--- src/rtl/arm_imm_pkg.sv ---
// arm_imm_pkg: shared types and sizes for the ARM rotated-immediate encoder.
package arm_imm_pkg;
    typedef enum logic [1:0] {IDLE, SEARCH, DONE} state_t;
    localparam int ROT_COUNT = 16;
    localparam int ROT_W     = 4;
    localparam int IMM8_W    = 8;
    localparam logic [ROT_W-1:0] ROT_LAST = ROT_W'(ROT_COUNT - 1);
endpackage

--- src/rtl/imm_rot_check.sv ---
// imm_rot_check: tests one rotation of a 32-bit candidate for an imm8 fit.
// Ports:
//   operand [31:0] in  - value under test
//   rot     [3:0]  in  - rotation index r; operand is rotated left by 2*r
//   match          out - rotated value has its upper 24 bits clear
//   imm8    [7:0]  out - low byte of the rotated value
module imm_rot_check
    import arm_imm_pkg::*;
(
    input  logic [31:0]       operand,
    input  logic [ROT_W-1:0]  rot,
    output logic              match,
    output logic [IMM8_W-1:0] imm8
);
    logic [5:0]  sh;
    logic [31:0] c;
    assign sh = {1'b0, rot, 1'b0};
    // sh=0 gives a 32-bit right shift, which yields 0 and leaves c = operand
    assign c = (operand << sh) | (operand >> (6'd32 - sh));
    assign match = c[31:IMM8_W] == '0;
    assign imm8 = c[IMM8_W-1:0];
endmodule

--- src/rtl/imm_rot_encoder.sv ---
// imm_rot_encoder: searches for the ARM rotated-immediate form of a 32-bit constant.
// Ports:
//   clk, rst_n (async, active-low)
//   start, value[31:0]   - request; accepted only in IDLE
//   busy                 - high in SEARCH and DONE
//   done                 - one-cycle pulse when results are valid
//   valid                - constant is encodable
//   shift_operand[11:0]  - {rotate_imm, imm8}, operand2 = imm8 ROR (2*rotate_imm)
//   inverted             - encoding is for ~value (MVN form)
// Macro IMM_ROT_ENCODER_MVN_EN enables a second search pass on ~value.
module imm_rot_encoder
    import arm_imm_pkg::*;
(
    input  logic        clk,
    input  logic        rst_n,
    input  logic        start,
    input  logic [31:0] value,
    output logic        busy,
    output logic        done,
    output logic        valid,
    output logic [11:0] shift_operand,
    output logic        inverted
);
    state_t             state, state_d;
    logic [31:0]        value_q;
    logic [ROT_W-1:0]   r;
    logic [IMM8_W-1:0]  imm8;
    logic               pass, more, match, accept;

    assign accept = state == IDLE && start;
    assign busy   = state != IDLE;
    assign done   = state == DONE;

    imm_rot_check u_check (
        .operand (pass ? ~value_q : value_q),
        .rot     (r),
        .match   (match),
        .imm8    (imm8)
    );

    always_ff @(posedge clk or negedge rst_n) begin
        if (!rst_n) state <= IDLE;
        else        state <= state_d;
    end

    always_comb begin
        state_d = state;
        case (state)
            IDLE:    state_d = start ? SEARCH : IDLE;
            SEARCH:  state_d = (match || (r == ROT_LAST && !more)) ? DONE : SEARCH;
            default: state_d = IDLE;
        endcase
    end

    // Results are cleared on accept, so a failed search simply leaves them at 0.
    // r wraps from ROT_LAST to 0 on its own, which starts the MVN pass at r=0.
    always_ff @(posedge clk or negedge rst_n) begin
        if (!rst_n) begin
            value_q       <= '0;
            r             <= '0;
            valid         <= 1'b0;
            shift_operand <= '0;
        end else if (accept) begin
            value_q       <= value;
            r             <= '0;
            valid         <= 1'b0;
            shift_operand <= '0;
        end else if (state == SEARCH) begin
            if (match) begin
                valid         <= 1'b1;
                shift_operand <= {r, imm8};
            end
            r <= r + 1'b1;
        end
    end

`ifdef IMM_ROT_ENCODER_MVN_EN
    assign more = ~pass;

    always_ff @(posedge clk or negedge rst_n) begin
        if (!rst_n) begin
            pass     <= 1'b0;
            inverted <= 1'b0;
        end else if (accept) begin
            pass     <= 1'b0;
            inverted <= 1'b0;
        end else if (state == SEARCH) begin
            if (match)              inverted <= pass;
            else if (r == ROT_LAST) pass     <= 1'b1;
        end
    end
`else
    assign pass     = 1'b0;
    assign more     = 1'b0;
    assign inverted = 1'b0;
`endif
endmodule

--- config.mk ---
export PLATFORM = asap7
export DESIGN_NAME = imm_rot_encoder
export DESIGN_NICKNAME = d
export VERILOG_FILES = /design/src/rtl/arm_imm_pkg.sv /design/src/rtl/imm_rot_check.sv /design/src/rtl/imm_rot_encoder.sv
export SDC_FILE = /design/constraint.sdc
export NUM_CORES = 1
export LEC_CHECK = 0
export ABC_AREA = 1
export BUFFER_PORTS_ARGS = -buffer_cell BUFx4_ASAP7_75t_R
export CAP_MARGIN = 20
export CORE_UTILIZATION = 55
export CORNER = TC
export CTS_CLUSTER_SIZE = 20
export DETAILED_ROUTE_END_ITERATION = 6
export PLACE_DENSITY = 0.76
export SLEW_MARGIN = 20
export SYNTH_ARGS = -nofsm -noshare
export SYNTH_HDL_FRONTEND = slang
export SYNTH_SLANG_ARGS = --single-unit
export TNS_END_PERCENT = 10
--- constraint.sdc ---
# times in ps, capacitances in fF
create_clock -name clk -period 430 [get_ports clk]
set_clock_uncertainty 15 [all_clocks]
set_input_delay 0 -clock clk [delete_from_list [all_inputs] [get_ports clk]]
set_output_delay 0 -clock clk [all_outputs]
set_load 2 [all_outputs]
==> flow_metrics.env, run 1 <==
export IMPL_placeableCoreArea_um2=149.6
export IMPL_pin_count=51
export IMPL_grt_use_total=0.1277
export IMPL_die_w_um=14.35
export IMPL_cp_slowest_stage_delay_ps=71
export IMPL_drt_first_pass_iters=4
export IMPL_whs_endpoint="value_q[26]"
export IMPL_route_m3_wl_um=1353
export IMPL_crit_required_ps=461
export IMPL_grt_max_degree=65
export IMPL_cts_root_buf="BUFx4"
export IMPL_endpoint_kind="register"
export IMPL_path_max_fanout=7
export IMPL_most_common_layout_cells="160 x NOR2x1, 137 x BUFx2, 112 x NAND2x1"
export IMPL_clock_latency_ps=65
export IMPL_clkSlewWorstSetupHoldPaths_ps=37
export IMPL_fillers=605
export IMPL_ys_ff_latch=51
export IMPL_layout_nets=1105
export IMPL_dp_hpwl_um=1460
export IMPL_h_tree_depth=2
export IMPL_hp_class="in2reg"
export IMPL_synth_largest_area_cell="DFFASRHQNx1"
export IMPL_synthTopCellsByArea="DFFASRHQNx1 23%, NOR2x1 19%, NAND2x1 12%, OAI21x1 11%, AO21x1 5.1%"
export IMPL_worst_path_most_repeated_cell="OAI21x1"
export IMPL_initial_utilization=0.5607
export IMPL_netlist_area_um2=83.88
export IMPL_wl_m2_um=757
export IMPL_route_m4_wl_um=311
export IMPL_antenna_left=0
export IMPL_ff_latch_area_um2=19.33
export IMPL_tritoncts="built"
export IMPL_dr_total_vias=7943
export IMPL_syn_area_per_cell_um2=0.1149
export IMPL_r2r_setup_slack_ps=-15
export IMPL_rows=45
export IMPL_fin_util=0.7846
export IMPL_antenna_cells=0
export IMPL_r2r_start="r[0]"
export IMPL_cts_sinks=51
export IMPL_drv_cap=0
export IMPL_outcome="complete, but fails checks"
export IMPL_slowest_stage="DFFASRHQNx1"
export IMPL_via_per_inst=6.842
export IMPL_yosysTopAreaCellShare=0.2305
export IMPL_rsz0062_at_grt="true"
export IMPL_drt_iter0_drc=194
export IMPL_violations="setup timing"
export IMPL_setup_slack_ps=-14.64
export IMPL_dieArea_um2=205.9
export IMPL_arrival_ps=475
export IMPL_max_slew_margin=0.4948
export IMPL_multiInputGateArea_um2=58.67
export IMPL_final_max_slew_violation_count=0
export IMPL_path_class="reg2reg"
export IMPL_grt_pass1_wl_um=3439
export IMPL_synthCells=730
export IMPL_area_delta_synth_final_pct=39.93
export IMPL_drc=0
export IMPL_reg2regPathDepth=16
export IMPL_fmax_mhz=2249
export IMPL_gp_congestion=0.5902
export IMPL_final_common_cell="NOR2x1"
export IMPL_ys_seq_area_frac=0.2305
export IMPL_yosys_warnings=1
export IMPL_finalHoldViolCount=0
export IMPL_cts_buffer_depth=2
export IMPL_routed_wirelength_um=2488
export IMPL_wl_per_cell_um=2.143
export IMPL_period_needed_ps=444.6
export IMPL_overflow=0
export IMPL_min_path_cells=6
export IMPL_setup_viol=13
export IMPL_drive_above_1_share=0.3838
export IMPL_ys_types=34
export IMPL_cp_start_kind="register"
export IMPL_top_layer_used="M5"
export IMPL_hold_start="value[26]"
export IMPL_die_h_um=14.35
export IMPL_crit_chain="BUFx6f -> BUFx6f -> BUFx4f -> NOR2x2 -> NOR2x1 -> NAND2x1 -> NOR2x1 -> AO21x1 -> INVx1 -> NOR2x1 -> OAI21x1 -> OAI21x1 -> NAND2x1 -> OAI21x1 -> BUFx6f -> OAI21x1"
export IMPL_portBuffers=49
export IMPL_r2r_end="shift_operand[6]"
export IMPL_cts_made_buffers=5
export IMPL_tightestPinTransition_ps=161.7
export IMPL_grt_pass1_vias=7050
export IMPL_period_share=1.034
[cells in the mapped netlist]
| master | count |
|---|---|
| AND2x2 | 13 |
| NAND3x1 | 25 |
| OA21x2 | 11 |
| XNOR2x2 | 1 |
| OR2x2 | 2 |
| NAND2x2 | 1 |
| XOR2x2 | 2 |
| AO32x1 | 5 |
| AO22x2 | 1 |
| NOR3x1 | 9 |
| INVx5 | 1 |
| INVx2 | 2 |
| BUFx3 | 9 |
| AO221x1 | 3 |
| BUFx2 | 16 |
| OR3x1 | 10 |
| BUFx12f | 5 |
| BUFx4f | 4 |
| TIELOx1 | 1 |
| AOI21x1 | 33 |
| TIEHIx1 | 1 |
| AND3x1 | 9 |
| NOR2x2 | 3 |
| AO21x1 | 49 |
| BUFx6f | 7 |
| NOR2x1 | 184 |
| AND4x1 | 1 |
| OA211x2 | 3 |
| OR4x1 | 1 |
| OA22x2 | 2 |
| NAND2x1 | 119 |
| OAI21x1 | 80 |
| DFFASRHQNx1 | 51 |
| INVx1 | 66 |
[layer usage]
metal | GRT usage | up-vias
M1 | - | 2969
M2 | 0.2847 | 4233
M3 | 0.2813 | 678
M4 | 0.02398 | 63
M5 | 0.02420 | 0
M6 | 0 | 0
M7 | 0 | -
[cell families after synthesis]
kind of cell	after synthesis	share of synthesized area
simple gates	377	0.4259
compound gates	187	0.2432
buf+inv	110	0.09369
flops	51	0.2305
xor+xnor	3	0.005736
other cells	2	0.001043
[layout make-up]
type	instances	share of cell area
Clock inverter	3	0.004720
Timing Repair inverter	1	0.001242
Inverter	69	0.02795
Multi-Input combinational cell	567	0.4999
Timing Repair Buffer	323	0.2554
Clock buffer	5	0.004348
Sequential cell	51	0.1647
Tie cell	52	0.01938
Tap cell	90	0.02236
[stage by stage]
step	instances	hold WS (ps)	TNS (ps)	setup slack, ps	instance area, um^2
6_report	1161	11.56	-143.3	-14.64	117.4
5_1_grt	1161	8.918	-319.4	-29.26	117.4
4_1_cts	1128	2.645	-2.514	-1.892	111.7
3_5_place_dp	974	14.64	-114.4	-10.81	98.27
3_3_place_gp	974	15.02	-42.85	-3.861	98.27
2_1_floorplan	780	-36.16	0	21.31	86.07
[worst max path at each step]
stage | start | to | slack (ps) | cells after the start
6_report | r[0] | shift_operand[6] | -15 | 16
4_1_cts | r[0] | shift_operand[6] | -2 | 15
5_1_grt | r[0] | shift_operand[6] | -29 | 16
2_1_floorplan | r[0] | shift_operand[10] | 21 | 16
3_3_place_gp | r[0] | shift_operand[8] | -4 | 15
3_5_place_dp | r[0] | shift_operand[8] | -11 | 15
[registers in the layout, summed over array words and instances, names as in the netlist]
signal	count
value_q	32
valid	1
r	4
shift_operand	12
state	2
[repair_timing]
action / CTS / global route
gates resized for setup: 30 / 44
endpoints found under the hold margin: 89 / 25
setup buffers: 12 / 25
hold buffers: 132 / 4
setup endpoints to repair: 13 / 15
pin swaps: 14 / 31
cloned: 2 / 3
[critical path, delay by kind of cell (launching register included)]
family                 cells  cell delay, ps
buffers and inverters      5             125
and+or+nand+nor            6             119
AOI/OAI and AO/OA          5              93
DFF                        1              71
Power of run 1 is not shown: default switching activity piles up to over one toggle a cycle in this logic, so the estimate is an artifact.
==> run 2, diff against run 1 <==
--- a/config.mk
+++ b/config.mk
@@ -12,6 +12,7 @@
 export CORNER = TC
 export CTS_CLUSTER_SIZE = 20
 export DETAILED_ROUTE_END_ITERATION = 6
+export MAX_ROUTING_LAYER = M5
 export PLACE_DENSITY = 0.76
 export SLEW_MARGIN = 20
 export SYNTH_ARGS = -nofsm -noshare
==> run 2 against run 1 <==
The run still ends with setup timing unresolved. Hold slack better by 1.3 ps. Register-to-register slack got worse by 5 ps. Sequential share of layout area increased by 0.83 points. First-iteration DRC count fell by 48%. Via count shrank 7.2%. Setup slack worse by 4.9 ps. Clock-buffer cell count is 2 higher. Fmax fell by 1.1%. Die area is the same. Flip-flop and latch count unchanged. Core utilization is 3.8 points lower. Critical path type unchanged. Largest cell class unchanged.
==> flow_metrics.env, run 2 (synthesis gave the netlist of run 1 again) <==
export IMPL_outcome="complete, but fails checks"
export IMPL_violations="setup timing"
export IMPL_r2r_end="shift_operand[9]"
export IMPL_cts_buffer_depth=2
export IMPL_tightestPinTransition_ps=171.0
export IMPL_drv_cap=0
export IMPL_antenna_left=0
export IMPL_top_usage_layer="M2"
export IMPL_grt_util_m4=0.01903
export IMPL_overflow=0
export IMPL_use_m2=0.2770
export IMPL_placeableCoreArea_um2=149.6
export IMPL_pin_count=51
export IMPL_h_tree_depth=2
export IMPL_path_class="reg2reg"
export IMPL_drc=0
export IMPL_grt_pass1_vias=6875
export IMPL_crit_family="simple AND/OR/NAND/NOR gates"
export IMPL_initial_utilization=0.5607
export IMPL_antenna_cells=0
export IMPL_wl_per_cell_um=1.788
export IMPL_cp_slowest_stage_delay_ps=71
export IMPL_hold_start="value[0]"
export IMPL_r2r_start="r[0]"
export IMPL_reg2regPathDepth=14
export IMPL_period_needed_ps=449.6
export IMPL_most_common_layout_cells="180 x NOR2x1, 136 x BUFx2, 117 x NAND2x1"
export IMPL_dp_hpwl_um=1435
export IMPL_drt_first_pass_iters=4
export IMPL_rsz0062_at_grt="true"
export IMPL_gp_congestion=0.6570
export IMPL_arrival_ps=491
export IMPL_die_h_um=14.35
export IMPL_cp_num_buf_inv=4
export IMPL_slowest_stage="DFFASRHQNx1"
export IMPL_via_per_inst=6.522
export IMPL_finalHoldViolCount=0
export IMPL_dr_total_vias=7370
export IMPL_grt_use_total=0.1580
export IMPL_period_share=1.046
export IMPL_cts_made_buffers=5
export IMPL_grtUsagem3=0.2693
export IMPL_whs_endpoint="value_q[0]"
export IMPL_setup_viol=13
export IMPL_area_delta_synth_final_pct=33.18
export IMPL_clock_latency_ps=62
export IMPL_clkSlewWorstSetupHoldPaths_ps=32
export IMPL_rows=45
export IMPL_grt_pass1_wl_um=3292
export IMPL_fillers=685
export IMPL_fmax_mhz=2224
export IMPL_cts_sinks=51
export IMPL_setup_slack_ps=-19.57
export IMPL_die_w_um=14.35
export IMPL_fin_util=0.7468
export IMPL_reg_top3="value_q (32), shift_operand (12), r (4)"
export IMPL_portBuffers=49
export IMPL_tritoncts="built"
export IMPL_endpoint_kind="register"
export IMPL_drive_above_1_share=0.3356
export IMPL_min_path_cells=6
export IMPL_crit_required_ps=472
export IMPL_cp_start_kind="register"
export IMPL_largest_reg_flops=32
export IMPL_crit_chain="BUFx3 -> BUFx10 -> NOR2x1 -> INVx1 -> NAND3x1 -> OAI21x1 -> NAND2x1 -> NOR3x1 -> INVx1 -> AOI21x1 -> AOI21x1 -> NOR2x2 -> NAND3x1 -> OAI21x1"
export IMPL_hp_class="in2reg"
export IMPL_routed_wirelength_um=2021
export IMPL_layout_nets=1074
export IMPL_pre_cts_slack_ps=-10.11
export IMPL_final_common_cell="NOR2x1"
export IMPL_cts_root_buf="BUFx4"
export IMPL_r2r_setup_slack_ps=-20
export IMPL_path_max_fanout=27
export IMPL_drt_iter0_drc=100
export IMPL_dieArea_um2=205.9
export IMPL_final_max_slew_violation_count=0
export IMPL_grt_max_degree=65
export IMPL_largest_register="value_q"
export IMPL_max_slew_margin=0.4656
-- run 2: cell types whose count changed in the layout (fill, tap and decap cells not counted), sizes merged --
cell  previous run  this run
BUF            328       299
NOR2           187       188
INV             72        69
-- run 2: worst reg2reg max path, delay by kind of cell (launching register included) --
family,cells,stage delay (ps)
simple gates,6,195
flops,1,71
buf+inv,4,91
compound gates,4,74
-- run 2: metrics by stage --
step	hold slack [ps]	cells	TNS (ps)	instance area (um^2)
3_3_place_gp	14.76	971	-11.85	97.83
6_report	12.89	1130	-188.6	111.7
2_1_floorplan	-36.16	780	0	86.07
3_5_place_dp	14.33	971	-120.0	97.83
5_1_grt	11.11	1130	-369.1	111.7
4_1_cts	4.571	1124	-50.07	110.6
-- run 2: worst max path at each step --
stage,depth (start not counted),endpoint,slack [ps],from
after global placement,16,shift_operand[8],-1,r[0]
after floorplan,16,shift_operand[10],21,r[0]
after CTS,16,shift_operand[9],-8,r[0]
final,14,shift_operand[9],-20,r[0]
after detailed placement,16,shift_operand[6],-10,r[0]
after global routing,16,shift_operand[2],-29,r[0]
-- run 2: repair_timing --
action / CTS / global route
cloned: 2 / 0
setup buffers: 11 / 0
pin swaps: 16 / 3
hold buffers: 132 / 4
setup endpoints to repair: 13 / 15
gates resized for setup: 16 / 4
hold endpoints to repair: 89 / 26
-- run 2: area by class of cell --
type | instances | area, um^2 | share of cell area
clock inverters | 1 | 0.1166 | 0.001044
inverters | 69 | 3.324 | 0.02976
well taps | 90 | 2.624 | 0.02349
flip-flops and latches | 51 | 19.33 | 0.1731
repair buffers | 292 | 26.03 | 0.2330
tie cells | 52 | 2.274 | 0.02036
clock buffers | 7 | 0.9185 | 0.008222
multi-input cells | 568 | 57.10 | 0.5111
-- run 2: routing by layer --
metal  vias to the layer above  routed length, um
M1                        2910                  -
M2                        4017                751
M3                         416               1087
M4                          27                156
M5                           0                 26
M6                           0                  0
M7                           -                  0
Power of run 2 is left out for the same reason.
==> run 3, diff against run 2 <==
--- a/config.mk
+++ b/config.mk
@@ -14,6 +14,7 @@
 export DETAILED_ROUTE_END_ITERATION = 6
 export MAX_ROUTING_LAYER = M5
 export PLACE_DENSITY = 0.76
+export SKIP_LAST_GASP = 1
 export SLEW_MARGIN = 20
 export SYNTH_ARGS = -nofsm -noshare
 export SYNTH_HDL_FRONTEND = slang
==> run 3 against run 2 <==
The flow still finishes with violations (setup timing). Setup slack better by 6.9 ps. Flip-flop and latch count stayed put. Global-route usage hardly changed. Register-to-register slack better by 7 ps. Via count is 0.53% lower. Fmax is 1.6% higher. Final area is 0.13% lower. Hold slack worse by 0.25 ps. Critical endpoint unchanged. Largest cell class unchanged. Highest routed layer unchanged.
==> flow_metrics.env, run 3 (synthesis gave the netlist of run 1 again) <==
export IMPL_path_max_fanout=27
export IMPL_rows=45
export IMPL_die_w_um=14.35
export IMPL_final_max_slew_violation_count=0
export IMPL_crit_required_ps=472
export IMPL_via_per_inst=6.488
export IMPL_layout_nets=1074
export IMPL_max_slew_margin=0.5157
export IMPL_initial_utilization=0.5607
export IMPL_tightestPinTransition_ps=155.0
export IMPL_overflow=0
export IMPL_placeableCoreArea_um2=149.6
export IMPL_min_path_cells=6
export IMPL_reg_top3="value_q (32), shift_operand (12), r (4)"
export IMPL_most_common_layout_cells="182 x NOR2x1, 136 x BUFx2, 117 x NAND2x1"
export IMPL_reg2regPathDepth=14
export IMPL_dieArea_um2=205.9
export IMPL_largest_register="value_q"
export IMPL_multiInputGateArea_um2=56.98
export IMPL_drt_iter0_drc=123
export IMPL_use_m2=0.2766
export IMPL_grt_max_degree=65
export IMPL_arrival_ps=484
export IMPL_drt_first_pass_iters=4
export IMPL_fmax_mhz=2259
export IMPL_cts_root_buf="BUFx4"
export IMPL_grt_pass1_wl_um=3291
export IMPL_ff_latch_area_um2=19.33
export IMPL_cts_buffer_depth=2
export IMPL_pin_count=51
export IMPL_cts_made_buffers=5
export IMPL_portBuffers=49
export IMPL_largest_reg_flops=32
export IMPL_antenna_left=0
export IMPL_cp_num_buf_inv=4
export IMPL_fillers=687
export IMPL_final_common_cell="NOR2x1"
export IMPL_gp_congestion=0.6570
export IMPL_cp_slowest_stage_delay_ps=70
export IMPL_cts_sinks=51
export IMPL_antenna_cells=0
export IMPL_hp_class="in2reg"
export IMPL_period_needed_ps=442.6
export IMPL_period_share=1.029
export IMPL_h_tree_depth=2
export IMPL_routed_wirelength_um=2025
export IMPL_setup_tns_ps=-143.6
export IMPL_dr_total_vias=7331
export IMPL_finalHoldViolCount=0
export IMPL_rsz0062_at_grt="true"
export IMPL_slowest_stage="DFFASRHQNx1"
export IMPL_dp_hpwl_um=1435
export IMPL_drv_cap=0
export IMPL_drive_above_1_share=0.3337
export IMPL_path_depth=14
export IMPL_outcome="complete, but fails checks"
export IMPL_clkSlewWorstSetupHoldPaths_ps=32
export IMPL_top_usage_layer="M2"
export IMPL_violations="setup timing"
export IMPL_grt_use_total=0.1579
export IMPL_pre_cts_slack_ps=-10.11
export IMPL_cp_start_kind="register"
export IMPL_crit_family="simple AND/OR/NAND/NOR gates"
export IMPL_fin_util=0.7458
export IMPL_endpoint_kind="register"
export IMPL_grtUsagem3=0.2693
export IMPL_grt_util_m4=0.01903
export IMPL_tritoncts="built"
export IMPL_clock_latency_ps=63
export IMPL_grt_pass1_vias=6874
export IMPL_setup_viol=13
export IMPL_wl_per_cell_um=1.792
export IMPL_drc=0
export IMPL_path_class="reg2reg"
export IMPL_setup_slack_ps=-12.64
export IMPL_crit_chain="BUFx3 -> BUFx10 -> NOR2x1 -> INVx1 -> NAND3x1 -> OAI21x1 -> NAND2x1 -> NOR3x1 -> INVx1 -> AOI21x1 -> AOI21x1 -> NOR2x2 -> NAND3x1 -> OAI21x1"
export IMPL_area_delta_synth_final_pct=33.01
export IMPL_die_h_um=14.35
run 3: cell types whose count changed in the layout (fill, tap and decap cells not counted):
| cell | change |
|---|---|
| NOR2x1 | +2 |
| BUFx4f | -1 |
| BUFx3 | +1 |
| NOR2x2 | -2 |
run 3: stage by stage:
stage	instances	cell area (um^2)	hold WS, ps
5_1_grt	1130	111.6	11.11
4_1_cts	1124	110.5	4.571
6_report	1130	111.6	12.64
3_3_place_gp	971	97.83	14.76
2_1_floorplan	780	86.07	-36.16
3_5_place_dp	971	97.83	14.33
run 3: area by class of cell:
class	count	share of cell area
clock buffer	7	0.008233
clock inverter	1	0.001045
inverter	69	0.02980
multi-input combinational	568	0.5107
sequential	51	0.1733
tap	90	0.02352
tie	52	0.02039
timing repair buffer	292	0.2330
run 3: path summary, 6_finish.rpt:
kind                                  start                to  slack (ps)
max                                    r[0]  shift_operand[9]         -13
min                                value[0]        value_q[0]          13
max reg2reg                            r[0]  shift_operand[9]         -13
min reg2reg                shift_operand[0]  shift_operand[0]          41
max in group asynchronous             rst_n       value_q[31]         318
min in group asynchronous             rst_n  shift_operand[6]          16
run 3: routing by layer:
metal	wire, um	vias to the layer above
M1	-	2910
M7	0	-
M4	160	33
M3	1088	388
M2	749	4000
M5	27	0
M6	0	0
run 3: repair_timing:
action                     CTS  global route
setup endpoints to repair   13            15
hold endpoints to repair    89            26
setup buffers               11             0
cloned                       2             0
hold buffers               132             4
pin swaps                   14             3
resized for setup           13             4
run 3: tightest hold or removal path, delay by kind of cell:
family,cells,cell delay [ps]
AO/OA/AOI/OAI,1,19
buffers and inverters,5,91
Power of run 3 is left out for the same reason.
